==> config.mk <==
export PLATFORM = ihp-sg13g2
export DESIGN_NAME = inst_exec_flat
export DESIGN_NICKNAME = d
export VERILOG_FILES = /design/src/rtl/inst_exec_if.sv /design/src/rtl/inst_exec.sv /design/src/flat_wrapper.sv
export SDC_FILE = /design/constraint.sdc
export NUM_CORES = 1
export LEC_CHECK = 0
export ABC_AREA = 1
export BUFFER_PORTS_ARGS = -buffer_cell sg13g2_buf_2
export CORE_MARGIN = 35
export CORE_UTILIZATION = 55
export DETAILED_ROUTE_END_ITERATION = 16
export PLACE_DENSITY_LB_ADDON = 0.1
export SLEW_MARGIN = 0
export SYNTH_ARGS = -nofsm -noshare
export SYNTH_HDL_FRONTEND = slang
export SYNTH_SLANG_ARGS = --single-unit
==> constraint.sdc <==
create_clock -name clk -period 2.69 [get_ports clk]
set_input_delay 0.1345 -clock clk [delete_from_list [all_inputs] [get_ports clk]]
set_output_delay 0.1345 -clock clk [all_outputs]
set_load 0.02 [all_outputs]
==> src/rtl/inst_exec_if.sv <==
// Executor bus bundle: controller handshake, program ROM port, unit req/ack
// and the status flags. 'slave' is the executor side, 'master' is the
// controller/ROM/unit environment side.
interface inst_exec_if #(
    parameter int NUNIT = 4,
    parameter int ARGW  = 10
);
    logic             inst_valid;
    logic [7:0]       pc;
    logic [1:0]       level;
    logic             inst_done;
    logic             rom_en;
    logic [7:0]       rom_addr;
    logic [15:0]      rom_data;
    logic [NUNIT-1:0] unit_req;
    logic [ARGW-1:0]  unit_arg;
    logic [7:0]       unit_idx;
    logic [NUNIT-1:0] unit_ack;
    logic             busy;
    logic             illegal;
    logic             overrun;

    modport slave (
        input  inst_valid, pc, level, rom_data, unit_ack,
        output inst_done, rom_en, rom_addr, unit_req, unit_arg, unit_idx,
               busy, illegal, overrun
    );

    modport master (
        output inst_valid, pc, level, rom_data, unit_ack,
        input  inst_done, rom_en, rom_addr, unit_req, unit_arg, unit_idx,
               busy, illegal, overrun
    );
endinterface

==> src/rtl/inst_exec.sv <==
// Instruction executor: fetch one ROM word, decode NOP/ISSUE/LOOP, drive
// one or N unit requests with a one-cycle gap between them, then pulse
// inst_done. Every output is a register or a decode of the state register,
// so nothing here is combinational from an input.
module inst_exec #(
    parameter int NUNIT = 4,   // unit field is 2 bits, so this must stay 4
    parameter int ARGW  = 10   // at most the 10-bit argument field
) (
    input  logic        clk,
    input  logic        rst,
    inst_exec_if.slave  bus
);

    typedef enum logic [2:0] {
        S_IDLE, S_FETCH, S_DECODE, S_ISSUE, S_GAP, S_DONE
    } state_t;

    localparam logic [3:0] OP_NOP   = 4'd0;
    localparam logic [3:0] OP_ISSUE = 4'd1;
    localparam logic [3:0] OP_LOOP  = 4'd2;

    state_t      state_q, state_d;
    logic [7:0]  pc_q;
    logic [1:0]  level_q;
    logic [11:0] ir_q;       // unit select + argument; opcode is consumed at decode
    logic        loop_q;     // decoded instruction was LOOP rather than ISSUE
    logic [7:0]  idx_q;
    logic        illegal_q;
    logic        overrun_q;

    logic [3:0]  rom_op;
    logic [1:0]  sel;
    logic        ack_sel;
    logic [7:0]  lvl_last;
    logic [7:0]  last_idx;
    logic        at_last;

    assign rom_op  = bus.rom_data[15:12];
    assign sel     = ir_q[11:10];
    assign ack_sel = bus.unit_ack[sel];

    // Last LOOP index (N-1) for the level latched at accept time.
    always_comb begin
        lvl_last = 8'd79;
        case (level_q)
            2'd0:    lvl_last = 8'd79;
            2'd1:    lvl_last = 8'd121;
            2'd2:    lvl_last = 8'd167;
            default: lvl_last = 8'd79;
        endcase
    end

    assign last_idx = loop_q ? lvl_last : 8'd0;
    assign at_last  = (idx_q == last_idx);

    // State register.
    always_ff @(posedge clk) begin
        if (rst) state_q <= S_IDLE;
        else     state_q <= state_d;
    end

    // Next-state logic; DECODE looks at the ROM word arriving this cycle.
    always_comb begin
        state_d = state_q;
        case (state_q)
            S_IDLE:   if (bus.inst_valid) state_d = S_FETCH;
            S_FETCH:  state_d = S_DECODE;
            S_DECODE: begin
                if (rom_op == OP_ISSUE || rom_op == OP_LOOP) state_d = S_ISSUE;
                else                                         state_d = S_DONE;
            end
            S_ISSUE:  if (ack_sel) state_d = at_last ? S_DONE : S_GAP;
            S_GAP:    state_d = S_ISSUE;
            S_DONE:   state_d = S_IDLE;
            default:  state_d = S_IDLE;
        endcase
    end

    // Output decode from state and registered datapath only.
    always_comb begin
        bus.rom_en    = (state_q == S_FETCH);
        bus.inst_done = (state_q == S_DONE);
        bus.busy      = (state_q != S_IDLE);
        bus.unit_req  = '0;
        if (state_q == S_ISSUE)
            bus.unit_req = {{(NUNIT-1){1'b0}}, 1'b1} << sel;
        bus.rom_addr  = pc_q;
        bus.unit_arg  = ir_q[ARGW-1:0];
        bus.unit_idx  = idx_q;
        bus.illegal   = illegal_q;
        bus.overrun   = overrun_q;
    end

    // Datapath: accept latch, instruction register, iteration index, sticky flags.
    always_ff @(posedge clk) begin
        if (rst) begin
            pc_q      <= '0;
            level_q   <= '0;
            ir_q      <= '0;
            loop_q    <= 1'b0;
            idx_q     <= '0;
            illegal_q <= 1'b0;
            overrun_q <= 1'b0;
        end else begin
            if (state_q == S_IDLE && bus.inst_valid) begin
                pc_q    <= bus.pc;
                level_q <= bus.level;
            end
            // A pulse outside IDLE (including the DONE cycle) is dropped.
            if (state_q != S_IDLE && bus.inst_valid)
                overrun_q <= 1'b1;
            if (state_q == S_DECODE) begin
                ir_q   <= bus.rom_data[11:0];
                loop_q <= (rom_op == OP_LOOP);
                idx_q  <= '0;
                if (rom_op != OP_NOP && rom_op != OP_ISSUE && rom_op != OP_LOOP)
                    illegal_q <= 1'b1;
            end
            if (state_q == S_ISSUE && ack_sel && !at_last)
                idx_q <= idx_q + 8'd1;
        end
    end

endmodule

==> src/flat_wrapper.sv <==
// flat-port wrapper written by rule: the top's interface ports become plain ports
module inst_exec_flat 
#(
    parameter int NUNIT = 4,                                               
    parameter int ARGW  = 10                                       
)
  (clk, rst, bus_inst_valid, bus_pc, bus_level, bus_rom_data, bus_unit_ack, bus_inst_done, bus_rom_en, bus_rom_addr, bus_unit_req, bus_unit_arg, bus_unit_idx, bus_busy, bus_illegal, bus_overrun);
  inst_exec_if #(.NUNIT(NUNIT), .ARGW(ARGW)) bus_i ();
  input  logic clk;
  input  logic rst;
  input wire logic [$bits(bus_i.inst_valid)-1:0] bus_inst_valid;
  input wire logic [$bits(bus_i.pc)-1:0] bus_pc;
  input wire logic [$bits(bus_i.level)-1:0] bus_level;
  input wire logic [$bits(bus_i.rom_data)-1:0] bus_rom_data;
  input wire logic [$bits(bus_i.unit_ack)-1:0] bus_unit_ack;
  output wire logic [$bits(bus_i.inst_done)-1:0] bus_inst_done;
  output wire logic [$bits(bus_i.rom_en)-1:0] bus_rom_en;
  output wire logic [$bits(bus_i.rom_addr)-1:0] bus_rom_addr;
  output wire logic [$bits(bus_i.unit_req)-1:0] bus_unit_req;
  output wire logic [$bits(bus_i.unit_arg)-1:0] bus_unit_arg;
  output wire logic [$bits(bus_i.unit_idx)-1:0] bus_unit_idx;
  output wire logic [$bits(bus_i.busy)-1:0] bus_busy;
  output wire logic [$bits(bus_i.illegal)-1:0] bus_illegal;
  output wire logic [$bits(bus_i.overrun)-1:0] bus_overrun;
  assign bus_i.inst_valid = bus_inst_valid;
  assign bus_i.pc = bus_pc;
  assign bus_i.level = bus_level;
  assign bus_i.rom_data = bus_rom_data;
  assign bus_i.unit_ack = bus_unit_ack;
  assign bus_inst_done = bus_i.inst_done;
  assign bus_rom_en = bus_i.rom_en;
  assign bus_rom_addr = bus_i.rom_addr;
  assign bus_unit_req = bus_i.unit_req;
  assign bus_unit_arg = bus_i.unit_arg;
  assign bus_unit_idx = bus_i.unit_idx;
  assign bus_busy = bus_i.busy;
  assign bus_illegal = bus_i.illegal;
  assign bus_overrun = bus_i.overrun;
  inst_exec #(.NUNIT(NUNIT), .ARGW(ARGW)) u_core (.clk(clk), .rst(rst), .bus(bus_i));
endmodule
==> impl_metrics.toml, run 1 <==
[worst_setup_path]
slowest_delay_ps = 360
endpoint_kind = "register"
cp-startpoint = "u_core.bus.unit_idx[3]"
cp_data_required_time_ps = 2780
cp.buffers_inverters = 2
r2r_start = "u_core.bus.unit_idx[3]"
path_depth = 11
cp-start-kind = "register"
rrSetupSlack_ps = 1240
cp-endpoint = "u_core.bus.unit_idx[7]"
critical_path.cell_chain = "nor2_1 -> nand3b_1 -> nand2_1 -> nand2_2 -> nand2_2 -> nand2_2 -> nand3_1 -> inv_8 -> buf_1 -> nand2_1 -> a21oi_1"
slowest_stage = "nand3_1"
r2r_end = "u_core.bus.unit_idx[7]"
r2r_cells = 11
cp_data_arrival_time_ps = 1550
cpLargestDelayFamily = "simple AND/OR/NAND/NOR gates"
crit_type = "reg2reg"
crit_top_cell = "nand2_2"
crit_path_max_fanout = 8

[place]
place_area_um2 = 4300
place_inst = 333
place_congestion = 0.514
pre_cts_slack_ps = 1250
hpwl_mm = 6.88
portBuffers = 67

[timing]
drv_fanout = 0
fin_crit_ps = 1450
fmax_ghz = 0.688
tightest_slew_ps = 446
setup_tns_ps = 0
finalCritPeriodShare_pct = 54.0
rsz0062_at_grt = "no"
skew_ps = 1.41
setup-violations-final = 0
setup_ws_ps = 1240
hold_viol_final = 0
hold_slack_ps = 65.4
drv_slew = 0
slew_headroom_pct = 82.2

[global_routing]
grt_max_degree = 9
track_usage_pct = 4.95
grt_pass1_wl_mm = 11.9
grt-ovfl-total = 0
antenna_found_initial = 0
grt_pass1_vias = 1736

[run_status]
status = "finished, final reports clean"

[floorplanning]
die_width_um = 150
fp.dieArea_um2 = 22400
rows = 20
nWellTaps = 0
io_pins = 68
core_area_um2 = 6020
start_util_pct = 58.2
die_h_um = 150

[clock_tree]
htree_levels = 3
cts_tree = "built"
clkLatencyLatePin_ps = 220
cts_resized = 0
cts_inserted_buffers = 9
cts_hold_buffers = 0
clk_path_buf_depth = 2
cts-root-buf = "buf_4"
cts_num_sinks = 36
postCtsSetupBuffers = 0
clkTransAtPathRegs_ps = 40

[detailed_routing]
drc = 0
totalWireLength_mm = 8.13
postRouteAntennaNets = 0
dr.pass1.iters = 4
dr_total_vias = 1732
wire_per_inst_um = 23.5
drtIter0Drc = 95
vias_per_cell = 5.01

[logic_synthesis]
synth_top_area_cell = "dfrbpq_1"
synth_flop_cell = "dfrbpq_1"
synth_top_area_share_pct = 50.3
postSynthRegisterBits = 36
syn_avg_cell_area_um2 = 14.7
ys_top_cells_by_area = "dfrbpq_1 50%, a21oi_1 9.3%, o21ai_1 6.5%, inv_1 4.7%, buf_1 3.7%"
ys_types = 29
yosys_warnings = 1
synthCells = 238
yosysSeqAreaShare_pct = 50.3
synth_area_um2 = 3500

[power]
cell_internal_pwr_mw = 0.998
switching_share_pct = 21.3
p_seq_share_pct = 64.8
p_sw_mw = 0.270
ir_drop_mv = 2.44
power_mw = 1.27
combPwrFrac_pct = 15.8
powerDensity_nw_per_um2 = 285
pwr-share-clk_pct = 19.4
p_leak_nw = 120

[hold_path]
hold_path.class = "in2reg"

[run]
drv_cap = 0

[cells_and_area]
final_core_util_pct = 73.9
mostFrequentLayoutCells = "67 x buf_2, 36 x a21oi_1, 36 x dfrbpq_1, 36 x tiehi, 34 x inv_1"
final_nets = 377
finalInstanceArea_um2 = 4450
diodes = 0
layout_commonest_cell = "buf_2"
drive_gt1_share_pct = 28.3
syn2layout_area_growth_pct = 27.0
fin_cells = 346
power groups by stage:
stage,Combinational [mW],Clock (mW),Sequential (mW)
5_1_grt,0.223,0.278,0.825
4_1_cts,0.203,0.254,0.822
6_report,0.200,0.246,0.822
3_5_place_dp,0.202,0,0.830
2_1_floorplan,0.115,0,0.836
3_3_place_gp,0.196,0,0.828
kinds of logic after synthesis:
| group | after synthesis | synth area share (%) |
|---|---|---|
| AO/OA/AOI/OAI | 63 | 16.6 |
| XOR/XNOR | 5 | 2.07 |
| buffers and inverters | 55 | 10.7 |
| flip-flops | 36 | 50.3 |
| other | 1 | 0.207 |
| AND/OR/NAND/NOR | 78 | 20.0 |
per-layer routing:
layer	global-route usage, %	wire length, µm	part of all wire [%]
Metal2	12.9	4580	56
Metal3	7.47	3430	42
Metal4	0	108	1.3
Metal5	0	8	0.098
cells in the mapped netlist (2+ instances only):
library cell	n
a21oi_1	36
buf_1	18
dfrbpq_1	36
inv_1	30
inv_2	4
nand2_1	17
nand2_2	8
nand3_1	14
nand4_1	2
nor2_1	14
nor2_2	5
nor2b_1	2
nor3_1	8
nor4_1	2
o21ai_1	25
xnor2_1	4
state kept, by name (all words and copies together), names as in the netlist:
name and flops:
u_core.bus.rom_addr 8, u_core.loop_q 1, u_core.level_q 2, u_core.state_q 3, u_core.ir_q 12, u_core.bus.unit_idx 8, u_core.bus.overrun 1, u_core.bus.illegal 1
cell type report:
cell class	count	area (µm²)
Sequential cell	36	1760
Fill cell	299	1570
Multi-Input combinational cell	146	1360
Timing Repair Buffer	79	695
Tie cell	36	261
Inverter	36	221
Clock buffer	9	131
Clock inverter	4	21.8
how the worst min path moves through the flow:
stage / cells past startpoint / slack, ps / startpoint / endpoint
after detailed placement: 2 / 280 / u_core.bus.illegal / u_core.bus.illegal
after global placement: 2 / 270 / u_core.bus.overrun / u_core.bus.overrun
after global routing: 2 / 50 / rst / u_core.bus.overrun
after CTS: 2 / 60 / rst / u_core.bus.overrun
after floorplan: 2 / 260 / bus_inst_valid / u_core.bus.overrun
final: 2 / 70 / rst / u_core.bus.overrun
(Power assumes the default switching activity.)
==> run 2: changes to the inputs <==
Settings changed: CORE_UTILIZATION 55 to 47.
Clock period 2.69 ns to 1.2 ns, I/O delays scaled along.
==> impl_metrics.toml, run 2 (same netlist as run 1, synthesis figures left out) <==
[clock_tree]
cts_num_sinks = 36
cts_inserted_buffers = 9
cts-root-buf = "buf_4"
clk_path_buf_depth = 2
htree_levels = 3
cts_tree = "built"
clkTransAtPathRegs_ps = 40
clkLatencyLatePin_ps = 220

[timing]
hold_viol_final = 0
fmax_ghz = 0.866
hold_slack_ps = 40.3
fin_crit_ps = 1160
drv_slew = 0
skew_ps = 7.86
setup_tns_ps = 0
rsz0062_at_grt = "yes"
slew_headroom_pct = 92.3
setup-violations-final = 0
finalCritPeriodShare_pct = 96.3
tightest_slew_ps = 193
drv_fanout = 0

[floorplanning]
io_pins = 68
die_h_um = 156
nWellTaps = 0
core_area_um2 = 7150
rows = 22
die_width_um = 156
start_util_pct = 49.0
fp.dieArea_um2 = 24400

[place]
place_area_um2 = 4550
portBuffers = 67
hpwl_mm = 7.08
place_congestion = 0.570

[power]
ir_drop_mv = 4.50
powerDensity_nw_per_um2 = 595
p_leak_nw = 164

[cells_and_area]
final_nets = 418
layout_commonest_cell = "buf_2"
multi_input_area_um2 = 1400
top_register = "u_core.ir_q"
seqCellArea_um2 = 1780
diodes = 0
drive_gt1_share_pct = 31.3
fill_cells = 388
largest_reg_flops = 12
finalInstanceArea_um2 = 4890
mostFrequentLayoutCells = "70 x buf_2, 45 x buf_1, 36 x tiehi, 34 x inv_1, 32 x a21oi_1"
syn2layout_area_growth_pct = 39.6

[worst_setup_path]
critical_path.cell_chain = "buf_1 -> xnor2_1 -> nand3_1 -> nand2_1 -> nand2_2 -> nand2_2 -> nand2_2 -> nand3_1 -> buf_2 -> nand3_1 -> a21oi_1"
crit_type = "reg2reg"
cp_data_required_time_ps = 1300
endpoint_kind = "register"
slowest_delay_ps = 190
cp_data_arrival_time_ps = 1250
crit_path_max_fanout = 7
slowest_stage = "dfrbpq_2"
cp-start-kind = "register"

[detailed_routing]
drc = 0
drtIter0Drc = 73
vias_per_cell = 4.90
dr.pass1.iters = 4
totalWireLength_mm = 8.78
dr_total_vias = 1897
postRouteAntennaNets = 0
wire_per_inst_um = 22.7

[global_routing]
grt_pass1_wl_mm = 12.6
grt-ovfl-total = 0
track_usage_pct = 4.67
grt_max_degree = 9
antenna_found_initial = 0
grt_pass1_vias = 1950

[hold_path]
hold_path.class = "in2reg"

[run]
drv_cap = 0

[run_status]
status = "finished, final reports clean"
## run 2: changes by cell type in the layout (fill, tap and decap cells not counted), sizes merged
| cell | delta |
|---|---|
| buf | +40 |
| dlygate4sd3 | +1 |
## run 2: critical path, delay by kind of cell, from the launching register on
| family | cells | cell delay, ps |
|---|---|---|
| AO/OA/AOI/OAI | 1 | 80 |
| XOR/XNOR | 1 | 90 |
| buffers and inverters | 2 | 200 |
| flip-flops | 1 | 190 |
| AND/OR/NAND/NOR | 7 | 470 |
## run 2: report_power, final
| part | total, mW | switching [mW] | internal (mW) |
|---|---|---|---|
| logic | 0.499 | 0.303 | 0.196 |
| registers | 1.84 | 0.0442 | 1.79 |
| clock network | 0.576 | 0.291 | 0.285 |
## run 2: routing by layer
layer   routed length, µm  up-vias  track usage [%]  share of wire, %
Metal1                  -     1057                -                 -
Metal2               4630      795             11.1                53
Metal3               3960       45             7.89                45
Metal4                182        0                0               2.1
Metal5                  0        -                0                 0
## run 2: per-stage QoR
step | power [mW] | worst slack [ps] | utilization [%] | std cells
6_report | 2.91 | 44.8 | 68.5 | 387
5_1_grt | 3.03 | -64.5 | 68.5 | 387
4_1_cts | 2.91 | 1.52 | 66.5 | 384
3_5_place_dp | 2.34 | -162 | 63.6 | 366
3_3_place_gp | 2.33 | -124 | 63.6 | 366
2_1_floorplan | 2.13 | 119 | - | 273
## run 2: cell type report
class	count	area share, %
Sequential cell	36	36.3
Multi-Input combinational cell	146	28.7
Timing Repair Buffer	120	22.0
Tie cell	36	5.34
Inverter	36	4.53
Clock buffer	9	2.67
Clock inverter	4	0.445
## run 2: path summary, 6_finish.rpt
check                    startpoint                     end  slack [ps]  cells after the start
hold reg to reg      u_core.ir_q[2]          u_core.ir_q[2]         290                      2
setup / recovery  u_core.level_q[1]  u_core.bus.unit_idx[3]          40                     11
hold / removal      bus_rom_data[7]          u_core.ir_q[7]          40                      3
setup reg to reg  u_core.level_q[1]  u_core.bus.unit_idx[3]          40                     11
## run 2: repair_timing
| action | 4_1_cts | 5_1_grt |
|---|---|---|
| pin swaps | 1 | 8 |
| hold buffers | 1 | 0 |
| setup endpoints to repair | 8 | 8 |
| setup buffers | 4 | 3 |
| hold endpoints to repair | 2 | 0 |
| gates resized for setup | 1 | 22 |
==> run 3: changes to the inputs <==
Settings changed: GPL_TIMING_DRIVEN set to 0.
==> impl_metrics.toml, run 3 (same netlist as run 1, synthesis figures left out) <==
[run_status]
status = "finished, final reports clean"

[worst_setup_path]
crit_type = "reg2reg"
cp.buffers_inverters = 3
critical_path.cell_chain = "inv_2 -> nor2b_2 -> nand3_1 -> nand2_1 -> nand2_2 -> nand2_2 -> nand2_2 -> nand3_1 -> buf_8 -> buf_16 -> nand3_1 -> a21oi_1"
rrSetupSlack_ps = 60
slowest_delay_ps = 220
cpLargestDelayFamily = "simple AND/OR/NAND/NOR gates"
cp_data_arrival_time_ps = 1240
cp-start-kind = "register"
slowest_stage = "dfrbpq_2"
crit_path_max_fanout = 7
r2r_cells = 12
r2r_end = "u_core.bus.unit_idx[4]"
endpoint_kind = "register"
r2r_start = "u_core.bus.unit_idx[7]"
cp_data_required_time_ps = 1300

[cells_and_area]
layout_commonest_cell = "buf_2"
top_register = "u_core.ir_q"
drive_gt1_share_pct = 30.4
final_core_util_pct = 65.9
diodes = 0
final_nets = 396
mostFrequentLayoutCells = "67 x buf_2, 36 x a21oi_1, 36 x tiehi, 34 x inv_1"
syn2layout_area_growth_pct = 34.4
largest_reg_flops = 12
fin_cells = 365

[floorplanning]
io_pins = 68
start_util_pct = 49.0
core_area_um2 = 7150
die_h_um = 156
die_width_um = 156
fp.dieArea_um2 = 24400
nWellTaps = 0
rows = 22

[detailed_routing]
totalWireLength_mm = 8.51
dr_wl_metal4_um = 139
postRouteAntennaNets = 0
dr.pass1.iters = 4
wire_per_inst_um = 23.3
drc = 0
wl_metal3_mm = 3.89
vias_per_cell = 4.95
routedLengthmetal2_mm = 4.48
drtIter0Drc = 97
dr_total_vias = 1808

[global_routing]
grt_max_degree = 9
antenna_found_initial = 0
grt-ovfl-total = 0
grt_pass1_wl_mm = 12.3
grt_pass1_vias = 1900
track_usage_pct = 4.66

[clock_tree]
clkLatencyLatePin_ps = 220
clkTransAtPathRegs_ps = 40
cts-root-buf = "buf_4"
cts_hold_buffers = 0
cts_tree = "built"
cts_num_sinks = 36
cts_inserted_buffers = 9
clk_path_buf_depth = 2
htree_levels = 3

[run]
drv_cap = 0

[timing]
slew_headroom_pct = 91.6
drv_slew = 0
tightest_slew_ps = 210
drv_fanout = 0
fmax_ghz = 0.876
setup-violations-final = 0
fin_crit_ps = 1140
hold_viol_final = 0
setup_tns_ps = 0
rsz0062_at_grt = "yes"
setup_ws_ps = 58.6
skew_ps = 3.12
finalCritPeriodShare_pct = 95.1

[hold_path]
whs_path_depth = 3
hold_path.class = "in2reg"
hold_start = "bus_rom_data[2]"
whs_endpoint = "u_core.ir_q[2]"

[place]
portBuffers = 67
hpwl_mm = 7.06
pre_cts_slack_ps = -98.3
place_congestion = 0.556
place_inst = 349

[power]
powerDensity_nw_per_um2 = 616
p_leak_nw = 175
power_mw = 2.90
ir_drop_mv = 10.8
-- run 3: cell types whose count changed in the layout (fill, tap and decap cells not counted), moves of 2 or more --
cell,change
a21oi_1,+4
a21oi_2,-4
buf_1,-17
buf_2,-3
buf_4,-2
nand2_1,+3
nand2_2,-3
-- run 3: worst reg2reg max path: cells and delay by family, from the launching register on --
kind	cells	stage delay [ps]
AO/OA/AOI/OAI	1	70
flip-flops	1	220
AND/OR/NAND/NOR	8	520
buffers and inverters	3	210
-- run 3: routing by layer --
layer | GRT usage, % | up-vias | part of all wire, %
Metal2 | 11.3 | 763 | 53
Metal3 | 7.73 | 30 | 46
Metal1 | - | 1013 | -
Metal4 | 0 | 2 | 1.6
Metal5 | 0 | - | 0.035
-- run 3: timing repair --
action                                  CTS  global route
setup buffers                             1             2
endpoints found under the setup margin    7            17
gates resized for setup                  10             5
pin swaps                                 2             3
gates cloned                              0             0
-- run 3: cell type report --
| class | instances | area [µm²] |
|---|---|---|
| buffer | 19 | 154 |
| clock buffer | 9 | 131 |
| clock inverter | 4 | 21.8 |
| fill | 398 | 2430 |
| inverter | 36 | 221 |
| multi-input combinational | 146 | 1370 |
| sequential | 36 | 1780 |
| tie | 36 | 261 |
| timing repair buffer | 79 | 771 |
-- run 3: how the worst max path moves through the flow --
stage / startpoint / depth (start not counted) / to
floorplan: u_core.bus.unit_idx[0] / 11 / u_core.bus.unit_idx[0]
global placement: u_core.bus.unit_idx[0] / 10 / u_core.bus.unit_idx[7]
detailed placement: u_core.state_q[1] / 10 / u_core.bus.unit_idx[7]
CTS: u_core.bus.unit_idx[7] / 13 / u_core.bus.unit_idx[7]
global route: u_core.bus.unit_idx[7] / 12 / u_core.bus.unit_idx[4]
finish: u_core.bus.unit_idx[7] / 12 / u_core.bus.unit_idx[4]
-- run 3: power breakdown --
group | internal (mW) | switching (mW)
Sequential | 1.79 | 0.0511
Combinational | 0.187 | 0.298
Clock | 0.285 | 0.288
Total | 2.26 | 0.637
-- run 3: through the flow --
stage          area, µm²  hold slack [ps]
4_1_cts             4620             27.9
2_1_floorplan       3760              188
3_3_place_gp        4370              265
3_5_place_dp        4430              267
6_report            4710             35.7
5_1_grt             4710             24.7
